$ cat config.mk
export PLATFORM = asap7
export DESIGN_NAME = pep_ks_ctrl_cmd_gen
export DESIGN_NICKNAME = d
export VERILOG_FILES = /design/src/rtl/pep_ks_ctrl_cmd_gen.sv
export SDC_FILE = /design/constraint.sdc
export NUM_CORES = 1
export LEC_CHECK = 0
export BUFFER_PORTS_ARGS = -buffer_cell BUFx4_ASAP7_75t_R
export CORE_ASPECT_RATIO = 1.75
export CORE_MARGIN = 1
export CORE_UTILIZATION = 40
export CORNER = BC
export DETAILED_ROUTE_END_ITERATION = 10
export GPL_TIMING_DRIVEN = 0
export HOLD_SLACK_MARGIN = 3.0
export PLACE_DENSITY = 0.63
export SYNTH_ARGS = -nofsm -noshare
export SYNTH_HDL_FRONTEND = slang
export SYNTH_SLANG_ARGS = --single-unit
$ cat constraint.sdc
# times in ps, capacitances in fF
create_clock -name clk -period 230 [get_ports clk]
set_input_delay 11.5 -clock clk [delete_from_list [all_inputs] [get_ports clk]]
set_output_delay 11.5 -clock clk [all_outputs]
set_load 5 [all_outputs]
$ cat src/rtl/pep_ks_ctrl_cmd_gen.sv
// Key-switch command generator: allocates batch slots for sequencer requests and
// expands each batch into COL_NB round-robin interleaved commands for the KS feed FIFO.
module pep_ks_ctrl_cmd_gen #(
    parameter int TOTAL_BATCH_NB   = 2,
    parameter int KS_BLOCK_COL_NB  = 4,
    parameter int BATCH_PBS_NB     = 8,
    parameter int TOTAL_PBS_NB     = 16,
    parameter int BATCH_NB         = TOTAL_BATCH_NB,
    parameter int COL_NB           = KS_BLOCK_COL_NB,
    parameter int PID_W            = $clog2(TOTAL_PBS_NB),
    parameter int BPBS_ID_W        = $clog2(BATCH_PBS_NB),
    parameter int TOTAL_BATCH_NB_W = (TOTAL_BATCH_NB > 1) ? $clog2(TOTAL_BATCH_NB) : 1,
    parameter int KS_LOOP_W        = (COL_NB > 1) ? $clog2(COL_NB) : 1,
    parameter int PROC_CMD_W       = TOTAL_BATCH_NB_W + BATCH_NB + PID_W + BPBS_ID_W + KS_LOOP_W
) (
    input  logic                        clk,
    input  logic                        a_rst,
    input  logic                        reset_cache,
    input  logic [PID_W-1:0]            seq_ks_first_pid,
    input  logic [BPBS_ID_W:0]          seq_ks_pbs_nb,
    input  logic                        seq_ks_vld,
    output logic                        seq_ks_rdy,
    output logic [TOTAL_BATCH_NB_W-1:0] seq_ks_batch_id,
    output logic [PROC_CMD_W-1:0]       ffifo_feed_pcmd,
    output logic                        ffifo_feed_vld,
    input  logic                        ffifo_feed_rdy,
    output logic                        batch_done,
    output logic [TOTAL_BATCH_NB_W-1:0] batch_done_id
);

    typedef struct packed {
        logic [TOTAL_BATCH_NB_W-1:0] batch_id;
        logic [BATCH_NB-1:0]         batch_id_1h;
        logic [PID_W-1:0]            first_pid;
        logic [BPBS_ID_W-1:0]        pbs_cnt_max;
        logic [KS_LOOP_W-1:0]        ks_loop;
    } proc_cmd_t;

    localparam logic [KS_LOOP_W-1:0]        LAST_COL  = KS_LOOP_W'(COL_NB - 1);
    localparam logic [TOTAL_BATCH_NB_W-1:0] LAST_SLOT = TOTAL_BATCH_NB_W'(BATCH_NB - 1);

    logic [BATCH_NB-1:0]         active_q, active_d;
    logic [BATCH_NB-1:0]         pend_q, pend_d;
    logic [PID_W-1:0]            pid_q  [BATCH_NB];
    logic [PID_W-1:0]            pid_d  [BATCH_NB];
    logic [BPBS_ID_W-1:0]        pmax_q [BATCH_NB];
    logic [BPBS_ID_W-1:0]        pmax_d [BATCH_NB];
    logic [KS_LOOP_W-1:0]        col_q  [BATCH_NB];
    logic [KS_LOOP_W-1:0]        col_d  [BATCH_NB];
    logic [TOTAL_BATCH_NB_W-1:0] rr_q, rr_d;
    logic                        out_vld_q, out_vld_d;
    proc_cmd_t                   out_cmd_q, out_cmd_d;
    logic                        done_q, done_d;
    logic [TOTAL_BATCH_NB_W-1:0] done_id_q, done_id_d;

    logic                        alloc_vld;
    logic [TOTAL_BATCH_NB_W-1:0] alloc_id;
    logic                        cand_vld;
    logic [TOTAL_BATCH_NB_W-1:0] cand_id;
    logic                        alloc, load_ok, issue, last_acc;

    // Lowest-index free slot; pending_free slots stay active so they are not reused early.
    always_comb begin
        alloc_vld = 1'b0;
        alloc_id  = '0;
        for (int i = BATCH_NB - 1; i >= 0; i--) begin
            if (!active_q[i]) begin
                alloc_vld = 1'b1;
                alloc_id  = TOTAL_BATCH_NB_W'(i);
            end
        end
    end

    // First issuable slot at or after the round-robin pointer.
    always_comb begin
        logic [TOTAL_BATCH_NB_W-1:0] idx;
        cand_vld = 1'b0;
        cand_id  = '0;
        idx      = '0;
        for (int k = 0; k < BATCH_NB; k++) begin
            idx = TOTAL_BATCH_NB_W'((int'(rr_q) + k) % BATCH_NB);
            if (!cand_vld && active_q[idx] && !pend_q[idx]) begin
                cand_vld = 1'b1;
                cand_id  = idx;
            end
        end
    end

    assign seq_ks_rdy      = alloc_vld && !reset_cache;
    assign seq_ks_batch_id = alloc_id;
    assign alloc           = seq_ks_vld && seq_ks_rdy;
    assign load_ok         = !out_vld_q || ffifo_feed_rdy;
    assign issue           = cand_vld && load_ok && !reset_cache;
    assign last_acc        = out_vld_q && ffifo_feed_rdy && (out_cmd_q.ks_loop == LAST_COL);

    always_comb begin
        active_d  = active_q;
        pend_d    = pend_q;
        pid_d     = pid_q;
        pmax_d    = pmax_q;
        col_d     = col_q;
        rr_d      = rr_q;
        out_vld_d = out_vld_q;
        out_cmd_d = out_cmd_q;
        done_d    = 1'b0;
        done_id_d = done_id_q;

        if (alloc) begin
            active_d[alloc_id] = 1'b1;
            pend_d[alloc_id]   = 1'b0;
            pid_d[alloc_id]    = seq_ks_first_pid;
            pmax_d[alloc_id]   = BPBS_ID_W'(seq_ks_pbs_nb - 1'b1);
            col_d[alloc_id]    = '0;
        end

        if (load_ok) begin
            out_vld_d = issue;
        end

        if (issue) begin
            out_cmd_d.batch_id    = cand_id;
            out_cmd_d.batch_id_1h = BATCH_NB'(1) << cand_id;
            out_cmd_d.first_pid   = pid_q[cand_id];
            out_cmd_d.pbs_cnt_max = pmax_q[cand_id];
            out_cmd_d.ks_loop     = col_q[cand_id];
            col_d[cand_id]        = col_q[cand_id] + KS_LOOP_W'(1);
            if (col_q[cand_id] == LAST_COL) begin
                pend_d[cand_id] = 1'b1;
            end
            rr_d = (cand_id == LAST_SLOT) ? '0 : cand_id + TOTAL_BATCH_NB_W'(1);
        end

        // The released slot is never the one being allocated: allocation saw it active.
        if (last_acc) begin
            active_d[out_cmd_q.batch_id] = 1'b0;
            pend_d[out_cmd_q.batch_id]   = 1'b0;
            done_d                       = 1'b1;
            done_id_d                    = out_cmd_q.batch_id;
        end

        if (reset_cache) begin
            active_d  = '0;
            pend_d    = '0;
            rr_d      = '0;
            out_vld_d = 1'b0;
            done_d    = 1'b0;
            done_id_d = done_id_q;
        end
    end

    always_ff @(posedge clk or posedge a_rst) begin
        if (a_rst) begin
            active_q  <= '0;
            pend_q    <= '0;
            rr_q      <= '0;
            out_vld_q <= 1'b0;
            out_cmd_q <= '0;
            done_q    <= 1'b0;
            done_id_q <= '0;
            for (int i = 0; i < BATCH_NB; i++) begin
                pid_q[i]  <= '0;
                pmax_q[i] <= '0;
                col_q[i]  <= '0;
            end
        end else begin
            active_q  <= active_d;
            pend_q    <= pend_d;
            rr_q      <= rr_d;
            out_vld_q <= out_vld_d;
            out_cmd_q <= out_cmd_d;
            done_q    <= done_d;
            done_id_q <= done_id_d;
            pid_q     <= pid_d;
            pmax_q    <= pmax_d;
            col_q     <= col_d;
        end
    end

    assign ffifo_feed_vld  = out_vld_q;
    assign ffifo_feed_pcmd = out_cmd_q;
    assign batch_done      = done_q;
    assign batch_done_id   = done_id_q;

endmodule

# ---- Word level (Yosys, flattened, before mapping)
# Index checks and enable logic that the tools add are counted.
# Widths: inputs -> output; s select.
dict set report totals {
  out_inout_bits 17
  reg_bits 38
  elab_cells 129
  inputBits 13
}
dict set report op_classes {
  n_shift 1
  addsub 4
  n_reduce_logical 23
  bitwise_logic 12
  n_lt_le_gt_ge 12
  n_eq_ne 2
  muxes 58
}
# op count
set ops {}
lappend ops {{$mux 2} 13}
lappend ops {{$mux 1} 25}
lappend ops {{$mux 4} 6}
lappend ops {{$logic_and 1x1->1} 14}
lappend ops {{$mux 3} 4}
lappend ops {{$lt 1x2->1 const B} 5}
lappend ops {{$bwmux 8} 1}
lappend ops {{$and 2x2->2} 3}
lappend ops {{$bwmux 6} 1}
lappend ops {{$logic_not 1->1} 5}
lappend ops {{$and 4x4->4} 1}
lappend ops {{$bwmux 4} 1}
lappend ops {{$demux 2 s1} 2}
lappend ops {{$demux 4 s1} 1}
lappend ops {{$eq 2x2->1 const B} 2}
lappend ops {{$ge 2x2->1 const B} 2}
lappend ops {{$lt 2x1->1 const B} 2}
lappend ops {{$not 1->2} 2}
lappend ops {{$not 2->2} 2}
lappend ops {{$not 4->4} 1}
lappend ops {{$or 2x2->2} 2}
lappend ops {{$reduce_bool 2->1} 2}
lappend ops {{$demux 1 s1} 3}
lappend ops {{$demux 3 s1} 1}
lappend ops {{8 further kinds} 11}

# ---- Longest topological paths before layout
# Gate-level depths: netlist (run 1).
dict set report logic_depth {
  depth_word 19
  depth_mapped 7
  depth_no_buf 5
}

# ---- Least setup slack after synthesis (run 1)
# OpenSTA, ideal clock, no wires.
dict set report synth_path {
  path_kind {register to register}
  start {reg active_q[0]}
  end {reg out_cmd_q (netlist bit ffifo_feed_pcmd[0])}
  setup_time_ps 15.5
  required_ps 214.5
  arrival_ps 160.7
  path_buffers 2
  period_less_slack_ps 176.1
  setup_slack_ps 53.9
  path_stages_with_launch 8
  cell_sequence {DFFASRHQNx1 -> INVx3 -> AND3x1 -> BUFx6f -> NOR2x2 -> BUFx6f -> AO21x1 -> OAI22x1}
}
dict set report synth_via {
  elab_chain_len 12
  elab_cells_between_ends 18
  cone_classes {mux: 11; bitwise: 1; reduce/logical: 6}
}
# element line
set synth_lines {}
lappend synth_lines {{from (decl)} 42} ;# logic [BATCH_NB-1:0] active_q, active_d;
lappend synth_lines {{from (signal assigned)} 166} ;# active_q <= active_d;
lappend synth_lines {{$mux 1 (not written as such) (2 in series)} 82} ;# if (!cand_vld && active_q[idx] && !pend_q[idx]) begin
lappend synth_lines {{$logic_and 1x1->1} 82}
lappend synth_lines {{$mux 1} 82}
lappend synth_lines {{$logic_not 1->1} 82}
lappend synth_lines {{$logic_and 1x1->1 (2 in series)} 82}
lappend synth_lines {{$mux 1} 82}
lappend synth_lines {{$not 1->2 (not written as such)} 125} ;# out_cmd_d.ks_loop = col_q[cand_id];
lappend synth_lines {{$mux 2 (not written as such) (3 in series)} 125}
lappend synth_lines {{to (signal assigned)} 170} ;# out_cmd_q <= out_cmd_d;
lappend synth_lines {{to (decl)} 52} ;# proc_cmd_t out_cmd_q, out_cmd_d;
# Parallel ways exist; a longest one is shown, timed or not. The select of a mux whose other input is x is not followed.
# A chain may end at the register's enable or synchronous reset.

# ---- Worst setup path after layout (run 1)
dict set report layout_path {
  start {reg active_q[0]}
  end {reg out_cmd_q (netlist bit ffifo_feed_pcmd[8])}
}
dict set report layout_via {
  elab_chain_len 12
  elab_cells_between_ends 18
  cone_classes {mux: 11; bitwise: 1; reduce/logical: 6}
}
# element line
set layout_lines {}
lappend layout_lines {{$mux 1 (not written as such) (2 in series)} 82}
lappend layout_lines {{$logic_and 1x1->1} 82}
lappend layout_lines {{$mux 1} 82}
lappend layout_lines {{$logic_not 1->1} 82}
lappend layout_lines {{$logic_and 1x1->1 (2 in series)} 82}
lappend layout_lines {{$mux 1} 82}
lappend layout_lines {{$not 1->2 (not written as such)} 123} ;# out_cmd_d.first_pid = pid_q[cand_id];
lappend layout_lines {{$mux 4 (not written as such) (3 in series)} 123}
# Parallel ways exist; a longest one is shown, timed or not. The select of a mux whose other input is x is not followed.

==> qor.csv, run 1 <==
stage;metric;value;unit
routing;wire per inst;1.42;um
routing;final WL;490;um
worst_setup_path;Worst Path Required;257;ps
worst_setup_path;CP dominant cell by count;BUFx6f;
floorplan;die width;8.24;um
cts;Num CTS Buffers;5;
sta;Fmax;5180;MHz
worst_setup_path;WS Path Type;reg -> reg;
sta;Worst slew margin;0.286;
global_route;GR Overflow Total;0;
place;Routability Congestion;0.489;
pwr;Seq pwr share;0.405;
synth;Syn. warnings;1;
pwr;P_sw;251;uW
worst_setup_path;Slowest cell on crit path;DFFASRHQNx1;
place;IO Port Bufs;27;
layout;n_diodes;0;
sta;Worst Max-Slew Pin Slew;229;ps
sta;RSZ-0062 raised after global routing;no;
floorplan;# IOs;30;
synth;synth unique cells;29;
worst_setup_path;CP max stage delay;57;ps
floorplan;core area;67.1;um2
job;max cap viols;0;
sta;final hold vios;0;
routing;DR vias/cell;5.29;
global_route;vias in the first global route;1782;
synth;Synth Instances;180;
sta;# setup viols final;0;
synth;Avg Cell Area, Syn;0.151;um2
layout;fraction of layout cells with a size suffix above 1;0.375;
cts;post_cts resized;0;
sta;final worst path period share;0.840;
worst_setup_path;Buf+Inv Stages, Crit Path;3;
routing;DRC Markers;0;
worst_setup_path;critical path's top delay family;flip-flops;
pwr;sw frac;0.324;
global_route;Total GRT Usage;0.0620;
cts;Bufs on Longest Clock Path;2;
min_path;Hold Path Cell Cnt;3;
sta;TNS Setup;0;ps
pwr;Max VDD drop;4.18;mV
cts;CTS tree;built;
pwr;P_int;523;uW
global_route;first-pass GRT wire length;801;um
sta;Max Slew Vio Count;0;
synth;ys async rst share;1.00;
worst_setup_path;Reg2Reg Setup Slack;37;ps
sta;Final Critical Period;193;ps
worst_setup_path;worst path cell trace;INVx3, AND3x1, BUFx6f, NOR2x2, BUFx6f, AO21x1, OAI22x1;
worst_setup_path;CP Depth;7;
cts;post-CTS setup buffer count;0;
synth;synthesized area;27.3;um2
floorplan;Die ar.;106;um2
pwr;clock network fraction of total power;0.255;
global_route;pin count of the biggest net entering global routing;38;
floorplan;row count;40;
floorplan;Initial Util;0.407;
pwr;leakage;0.0168;uW
cts;Reg clk slew, reported paths;16;ps
pwr;P per Cell Area;21500;nW/um2
min_path;Hold Crit Class;in -> reg;
cts;clk root buf;BUFx4;
sta;WHS;4.84;ps
layout;most frequent cells in the layout;DFFASRHQNx1 (37), TIEHIx1 (37), BUFx4 (32), INVx1 (26), OA21x2 (25);
routing;Initial DRC Count;13;
cts;Clk Latency, worst-skew pair;42;ps
worst_setup_path;CP Launch Type;flop;
floorplan;Die H;12.9;um
status;status;complete, no violations;
cts;CTS sink cnt;37;
synth;post-synthesis sequential area ratio;0.514;
worst_setup_path;FF-to-FF path depth;7;
worst_setup_path;Crit. End Element;flop;
routing;Final ANT Viol Nets;0;
synth;Main synth FF type;DFFASRHQNx1;
layout;Layout area overhead;31.8;%
synth;Yosys reg bits;37;
worst_setup_path;critical path arrival;221;ps
pwr;Logic pwr share;0.340;
cts;H-tree levels;2;
layout;fin nets;276;
routing;1st-pass router iterations;2;
worst_setup_path;CP Max Fanout;10;
routing;Vias;1819;
sta;Max Clock Skew;2.25;ps
place;Post-DP HPWL;356;um
==> power by group through the flow <==
stage	clock, uW	combinational, uW	sequential, uW
after CTS	200	265	313
final	197	263	313
after global placement	0	259	319
after floorplan	0	195	313
after global routing	208	274	317
after detailed placement	0	260	319
==> registers in the layout, summed over array words and instances (netlist names) <==
name	cells
pid_q	8
ffifo_feed_vld	1
col_q	4
rr_q	1
batch_done	1
pmax_q	6
ffifo_feed_pcmd	11
batch_done_id	1
pend_q	2
active_q	2
==> kinds of logic (layout without fill, tap and decap cells) <==
logic type                after synthesis  in the layout  share of synthesized area
buffers and inverters                  37             85                     0.0807
DFF                                    37             37                      0.514
other                                   1             37                    0.00160
and+or+nand+nor                        43             43                      0.145
AOI/OAI and AO/OA                      58             58                      0.234
xor gates and xnor gates                4              4                     0.0235
==> stage by stage <==
step	std cells	utilization	area, um2	power (uW)	worst slack, ps
detailed placement	323	0.506	33.9	578	40.7
finish	344	0.536	35.9	773	36.8
floorplan	216	-	28.8	508	53.9
global route	344	0.536	35.9	799	30.7
CTS	344	0.536	35.9	779	39.2
global placement	323	0.506	33.9	577	40.7
==> path summary, 6_finish.rpt <==
check	from	endpoint
max	active_q[0]	ffifo_feed_pcmd[8]
min	seq_ks_vld	pmax_q[4]
min in group asynchronous	a_rst	batch_done_id
max in group asynchronous	a_rst	col_q[0]
min reg2reg	ffifo_feed_pcmd[7]	ffifo_feed_pcmd[7]
max reg2reg	active_q[0]	ffifo_feed_pcmd[8]
==> synthesized netlist by cell type (4+ instances only) <==
master        n  share of area
NAND2x1      16          0.051
AND2x2        4          0.013
INVx1        26          0.042
AND3x1        4          0.013
OAI22x1       9          0.048
NOR2x1        9          0.029
BUFx3         4          0.013
AO21x1       14          0.045
OA21x2       25          0.094
DFFASRHQNx1  37           0.51
==> metal layers <==
metal	wire, um	part of all wire	track usage	vias up
M6	0	0	0	0
M3	274	0.56	0.142	67
M4	29	0.059	0.0220	25
M1	-	-	-	719
M2	159	0.32	0.105	1008
M7	0	0	0	-
M5	26	0.053	0.0333	0
==> worst reg2reg max path: stages, from the launching register on <==
cell and delay (ps):
DFFASRHQNx1 57, INVx3 12, AND3x1 21, BUFx6f 16, NOR2x2 20, BUFx6f 22, AO21x1 19, OAI22x1 11
==> cell type report <==
class	count	area (um2)
fillers	392	31.1
flip-flops and latches	37	14.0
multi-input cells	105	11.0
repair buffers	40	3.70
well taps	80	2.33
tie cells	37	1.62
inverters	28	1.27
clock buffers	8	1.05
plain buffers	9	0.933
==> repair_timing <==
item / in CTS / in global routing
endpoints found under the hold margin: 17 / 0
setup endpoints to repair: 0 / 0
hold buffers: 13 / 0
Note: power is estimated with default switching activity, not from simulation.
==> inputs of run 2 (changes only) <==
ABC_AREA = 1   (was default)
clock period = 195 ps   (was 230 ps; I/O delays follow)
==> qor.csv, run 2 <==
stage;metric;value;unit;change
synth;Yosys reg bits;37;;unchanged
layout;fin nets;302;;+9.4%
floorplan;die width;8.38;um;+1.7%
routing;DR WL M3;299;um;+9.1%
routing;DR vias/cell;5.07;;-4.1%
sta;# setup viols final;0;;unchanged
worst_setup_path;worst path cell trace;NOR2x1, BUFx3, AOI21x1, NOR2x1, XOR2x2, OAI21x1;;
sta;Max Clock Skew;2.25;ps;+0.00770 ps
routing;1st-pass router iterations;2;;unchanged
pwr;Max VDD drop;6.00;mV;+44%
floorplan;row count;41;;+2.5%
cts;H-tree levels;2;;unchanged
cts;Reg clk slew, reported paths;17;ps;about the same
job;max cap viols;0;;unchanged
synth;Avg Cell Area, Syn;0.145;um2;-4.6%
pwr;leakage;0.0177;uW;+5.5%
sta;Final Critical Period;186;ps;-7.58 ps
layout;fraction of layout cells with a size suffix above 1;0.293;;-0.0819
worst_setup_path;critical path arrival;214;ps;-7 ps
cts;CTS sink cnt;37;;unchanged
place;IO Port Bufs;27;;unchanged
sta;RSZ-0062 raised after global routing;no;;
synth;Syn. warnings;1;;unchanged
synth;post-synthesis sequential area ratio;0.493;;-0.0219
min_path;Hold Crit Class;in -> reg;;
sta;TNS Setup;0;ps;unchanged
cts;clk root buf;BUFx4;;
worst_setup_path;Critical R2R Launch;active_q[1];;
global_route;Total GRT Usage;0.0657;;+0.00368
place;Routability Congestion;0.523;;+7.0%
layout;max FFs per register;11;;unchanged
floorplan;Die H;13.2;um;+1.9%
floorplan;core area;69.9;um2;+4.3%
synth;synth unique cells;26;;-10%
worst_setup_path;Crit. End Element;flop;;
worst_setup_path;Reg2Reg Setup Slack;9;ps;-27 ps
place;Post-DP HPWL;389;um;+9.2%
synth;synthesized area;28.5;um2;+4.4%
floorplan;Initial Util;0.407;;+0.000607
sta;Max Slew Vio Count;0;;unchanged
worst_setup_path;Critical R2R Capture;col_q[1];;
min_path;worst hold start;ffifo_feed_rdy;;
min_path;hold path endpoint;ffifo_feed_vld;;
cts;Bufs on Longest Clock Path;2;;unchanged
worst_setup_path;Worst Path Required;223;ps;-35 ps
cts;Clk Latency, worst-skew pair;42;ps;about the same
worst_setup_path;CP dominant cell by count;NOR2x1;;
global_route;vias in the first global route;1954;;+9.7%
cts;Num CTS Buffers;5;;unchanged
synth;top cells by area, synth;DFFASRHQNx1 (49%), NOR2x1 (11%), AO21x1 (9.5%), OAI21x1 (4.9%), INVx1 (4.6%);;
sta;Worst Max-Slew Pin Slew;227;ps;-1.38 ps
worst_setup_path;CP Launch Type;flop;;
routing;DRT M2 WL;178;um;+12%
synth;ys async rst share;1.00;;unchanged
worst_setup_path;Slowest cell on crit path;DFFASRHQNx1;;
routing;Final ANT Viol Nets;0;;unchanged
global_route;first-pass GRT wire length;893;um;+11%
floorplan;Die ar.;110;um2;+3.6%
routing;Vias;1886;;+3.7%
status;status;complete, no violations;;
min_path;Hold Path Cell Cnt;4;;+1
synth;top-count cell post-synth;DFFASRHQNx1;;
layout;final core occ;0.545;;+0.00927
pwr;P per Cell Area;25700;nW/um2;+19%
worst_setup_path;FF-to-FF path depth;6;;-1
layout;Layout area overhead;33.8;%;
worst_setup_path;CP Max Fanout;10;;unchanged
synth;share of the synthesized area in the top cell type;0.493;;-0.0219
synth;synth cell count leaders;DFFASRHQNx1 (37), NOR2x1 (36), AO21x1 (31);;
worst_setup_path;WS Path Type;reg -> reg;;
layout;Finished Layout Cells;372;;+8.1%
routing;Initial DRC Count;17;;+4
routing;final WL;526;um;+7.3%
sta;Fmax;5390;MHz;+4.1%
global_route;pin count of the biggest net entering global routing;38;;unchanged
floorplan;# IOs;30;;unchanged
global_route;GR Overflow Total;0;;unchanged
worst_setup_path;CP max stage delay;53;ps;-5 ps
routing;DRC Markers;0;;unchanged
routing;WL M4;29;um;unchanged
sta;final hold vios;0;;unchanged
synth;Synth Instances;197;;+9.4%
sta;Worst slew margin;0.290;;+0.00431
synth;area leader, netlist;DFFASRHQNx1;;
layout;n_diodes;0;;unchanged
synth;Main synth FF type;DFFASRHQNx1;;
place;Placed Instances;342;;+5.9%
sta;final worst path period share;0.952;;+0.112
layout;most frequent cells in the layout;DFFASRHQNx1 (37), TIEHIx1 (37), NOR2x1 (36), BUFx4 (32), AO21x1 (31);;
routing;wire per inst;1.41;um;-0.73%
cts;CTS tree;built;;
==> run 2: cell count changes after synthesis, moves of 4 or more <==
cell / before / now
AO21x1: 14 / 31
AO21x2: 0 / 6
AOI21x1: 2 / 9
INVx1: 26 / 30
NAND2x1: 16 / 9
NOR2x1: 9 / 36
OA21x2: 25 / 1
OAI21x1: 2 / 12
OAI22x1: 9 / 0
==> run 2: cell families (layout without fill, tap and decap cells) <==
kind of cell    after synthesis  in the layout  share of synthesized area
flops                        37             37                      0.493
simple gates                 56             56                      0.187
xor+xnor                      3              3                     0.0169
compound gates               60             60                      0.212
other cells                   1             37                    0.00154
buf+inv                      40             97                     0.0896
==> run 2: metrics by stage <==
| stage | instance area (um2) | setup slack [ps] | hold WS (ps) | power, uW |
|---|---|---|---|---|
| after detailed placement | 35.2 | -5.87 | 20.6 | 741 |
| after floorplan | 30.0 | 10.9 | 10.7 | 653 |
| final | 38.1 | 9.38 | 5.94 | 980 |
| after global routing | 38.1 | 1.60 | 4.36 | 1010 |
| after global placement | 35.2 | -3.85 | 20.5 | 739 |
| after CTS | 37.8 | 2.66 | 5.55 | 984 |
==> run 2: metal layers <==
metal	GRT usage	vias up	part of all wire
M1	-	763	-
M2	0.118	1053	0.34
M3	0.149	52	0.57
M4	0.0232	18	0.055
M5	0.0272	0	0.036
M6	0	0	0
M7	0	-	0
==> run 2: cell type report <==
cell class,count,area (um2)
sequential,37,14.0
tap,82,2.39
clock buffer,8,1.05
multi-input combinational,119,12.0
buffer,8,1.12
fill,403,31.8
tie,37,1.62
timing repair buffer,49,4.42
inverter,32,1.50
==> run 2: worst max path at each step <==
stage                               endpoint        start
final                               col_q[1]  active_q[1]
after global placement              col_q[3]  active_q[0]
after global routing                col_q[1]  active_q[1]
after detailed placement            col_q[1]  active_q[0]
after CTS                 ffifo_feed_pcmd[4]    pend_q[0]
after floorplan                     col_q[1]  active_q[0]
==> run 2: critical path: cells and delay by family (launching register included) <==
family	cells	cell delay [ps]
XOR/XNOR	1	26
AO/OA/AOI/OAI	2	23
buffers and inverters	1	26
AND/OR/NAND/NOR	2	42
flip-flops	1	53
==> run 2: power by group <==
| part | switching [uW] | internal (uW) | total, uW |
|---|---|---|---|
| sequential | 51.4 | 321 | 372 |
| combinational | 196 | 178 | 374 |
| clock | 96.8 | 137 | 234 |
| total | 345 | 635 | 980 |
==> run 2: timing repair <==
item	in CTS	in global routing
hold buffers	18	0
endpoints found under the setup margin	5	4
resized for setup	3	2
setup buffers	1	3
pin swaps	0	1
endpoints found under the hold margin	23	0
==> inputs of run 3 (changes only) <==
PLACE_DENSITY = default   (was 0.63)
PLACE_DENSITY_LB_ADDON = 0.3   (was default)
==> qor.csv, run 3 (synthesis gave the netlist of run 2 again) <==
stage;metric;value;unit;change
place;Post-DP HPWL;372;um;-4.4%
worst_setup_path;worst path cell trace;INVx2, NOR2x1, BUFx3, AOI21x1, NOR2x1, XOR2x2, OAI21x1;;
layout;final core occ;0.543;;-0.00209
worst_setup_path;Buf+Inv Stages, Crit Path;2;;+1
worst_setup_path;Slowest cell on crit path;DFFASRHQNx1;;
worst_setup_path;CP max stage delay;49;ps;-3 ps
sta;# setup viols final;0;;unchanged
pwr;P_int;590;uW;-7.1%
routing;final WL;508;um;-3.4%
sta;Worst Max-Slew Pin Slew;225;ps;-2.54 ps
place;Routability Congestion;0.508;;-2.9%
global_route;Total GRT Usage;0.0622;;-0.00350
worst_setup_path;critical path's top delay family;flip-flops;;
routing;Final ANT Viol Nets;0;;unchanged
cts;CTS tree;built;;
cts;Clk Latency, worst-skew pair;42;ps;about the same
sta;final worst path period share;0.963;;+0.0108
floorplan;die width;8.38;um;unchanged
min_path;Hold Path Cell Cnt;4;;unchanged
pwr;clock network fraction of total power;0.205;;-0.033
worst_setup_path;CP Depth;7;;+1
cts;Bufs on Longest Clock Path;2;;unchanged
routing;DR vias/cell;5.17;;+1.9%
status;status;complete, no violations;;
cts;clk root buf;BUFx4;;
global_route;GR Overflow Total;0;;unchanged
routing;1st-pass router iterations;2;;unchanged
worst_setup_path;critical path arrival;216;ps;+3 ps
layout;n_diodes;0;;unchanged
sta;Max Slew Vio Count;0;;unchanged
worst_setup_path;Crit. End Element;flop;;
floorplan;# IOs;30;;unchanged
global_route;pin count of the biggest net entering global routing;38;;unchanged
pwr;P_sw;349;uW;+1.3%
layout;Layout area overhead;33.3;%;
worst_setup_path;WS Path Type;reg -> reg;;
worst_setup_path;CP dominant cell by count;NOR2x1;;
sta;RSZ-0062 raised after global routing;no;;
routing;DRC Markers;0;;unchanged
layout;max FFs per register;11;;unchanged
floorplan;Die ar.;110;um2;unchanged
floorplan;core area;69.9;um2;unchanged
min_path;Hold Crit Class;in -> reg;;
worst_setup_path;CP Launch Type;flop;;
worst_setup_path;Worst Path Required;223;ps;about the same
routing;Vias;1938;;+2.8%
sta;Worst slew margin;0.298;;+0.00794
worst_setup_path;CP Max Fanout;10;;unchanged
pwr;P per Cell Area;24700;nW/um2;-3.8%
global_route;first-pass GRT wire length;854;um;-4.4%
cts;Num CTS Buffers;5;;unchanged
place;IO Port Bufs;27;;unchanged
layout;most frequent cells in the layout;DFFASRHQNx1 (37), TIEHIx1 (37), NOR2x1 (36), BUFx4 (32), AO21x1 (31);;
sta;final hold vios;0;;unchanged
floorplan;row count;41;;unchanged
place;Placement Setup Slack;-3.67;ps;+2.20 ps
layout;fraction of layout cells with a size suffix above 1;0.290;;-0.00300
floorplan;Die H;13.2;um;unchanged
pwr;Seq pwr share;0.396;;+0.016
floorplan;Initial Util;0.407;;unchanged
sta;Final Worst Setup Slack;7.28;ps;-2.10 ps
global_route;vias in the first global route;1919;;-1.8%
cts;Reg clk slew, reported paths;18;ps;about the same
pwr;sw frac;0.372;;+0.0200
routing;wire per inst;1.35;um;-4.2%
cts;H-tree levels;2;;unchanged
routing;Initial DRC Count;27;;+10
cts;CTS sink cnt;37;;unchanged
sta;Max Clock Skew;2.41;ps;+0.160 ps
pwr;Max VDD drop;4.87;mV;-19%
worst_setup_path;FF-to-FF path depth;7;;+1
sta;Final Critical Period;188;ps;+2.10 ps
sta;Fmax;5330;MHz;-1.1%
pwr;Logic pwr share;0.399;;+0.017
layout;fin nets;305;;+0.99%
pwr;leakage;0.0175;uW;-1.3%
job;max cap viols;0;;unchanged
==> run 3: cell types whose count changed in the layout (fill, tap and decap cells not counted) <==
cell | previous run | this run
BUFx3 | 5 | 8
BUFx12 | 2 | 0
INVx1 | 28 | 30
INVx2 | 3 | 1
BUFx4f | 1 | 0
BUFx8 | 0 | 1
INVx3 | 0 | 1
INVx4 | 0 | 1
NAND3x1 | 2 | 3
NAND3x2 | 1 | 0
==> run 3: final cells by class <==
| type | count | area (um2) |
|---|---|---|
| buffer | 8 | 1.09 |
| clock buffer | 6 | 0.685 |
| clock inverter | 2 | 0.160 |
| fill | 386 | 32.0 |
| inverter | 32 | 1.47 |
| multi-input combinational | 119 | 11.9 |
| sequential | 37 | 14.0 |
| tap | 82 | 2.39 |
| tie | 37 | 1.62 |
| timing repair buffer | 52 | 4.67 |
==> run 3: timing repair <==
| action | in CTS | in global routing |
|---|---|---|
| setup endpoints to repair | 5 | 4 |
| pin swaps | 0 | 1 |
| hold endpoints to repair | 24 | 0 |
| setup buffers | 2 | 4 |
| resized for setup | 0 | 1 |
| hold buffers | 19 | 0 |
==> run 3: power groups by stage <==
stage | combinational, uW | sequential [uW] | clock (uW)
finish | 374 | 372 | 193
global route | 391 | 375 | 204
CTS | 373 | 372 | 195
detailed placement | 360 | 379 | 0
global placement | 359 | 379 | 0
floorplan | 279 | 373 | 0
==> run 3: worst min-delay path: cells and delay by family <==
kind	cells	cell delay, ps
AND/OR/NAND/NOR	2	27
buffers and inverters	2	22
==> run 3: metrics by stage <==
step	hold WS (ps)	TNS [ps]	power (uW)	instance area (um2)	cells
global route	4.27	0	971	38.0	375
global placement	19.5	-7.25	737	35.2	342
detailed placement	19.6	-7.58	740	35.2	342
CTS	3.45	0	941	37.6	371
floorplan	10.7	0	653	30.0	233
finish	4.36	0	939	38.0	375
==> run 3: metal layers <==
metal  wire [um]  vias up  track usage
M7             0        -            0
M6             0        0            0
M5            18        0       0.0239
M4            30       20       0.0224
M3           291       55        0.142
M2           168     1093        0.113
M1             -      770            -
==> run 3: path summary, 6_finish.rpt <==
kind	startpoint	end	slack, ps
max	pend_q[1]	col_q[3]	7
min	ffifo_feed_rdy	batch_done	4
max reg2reg	pend_q[1]	col_q[3]	7
min reg2reg	ffifo_feed_pcmd[0]	ffifo_feed_pcmd[0]	44
max in group asynchronous	a_rst	ffifo_feed_pcmd[7]	132
min in group asynchronous	a_rst	pend_q[1]	28
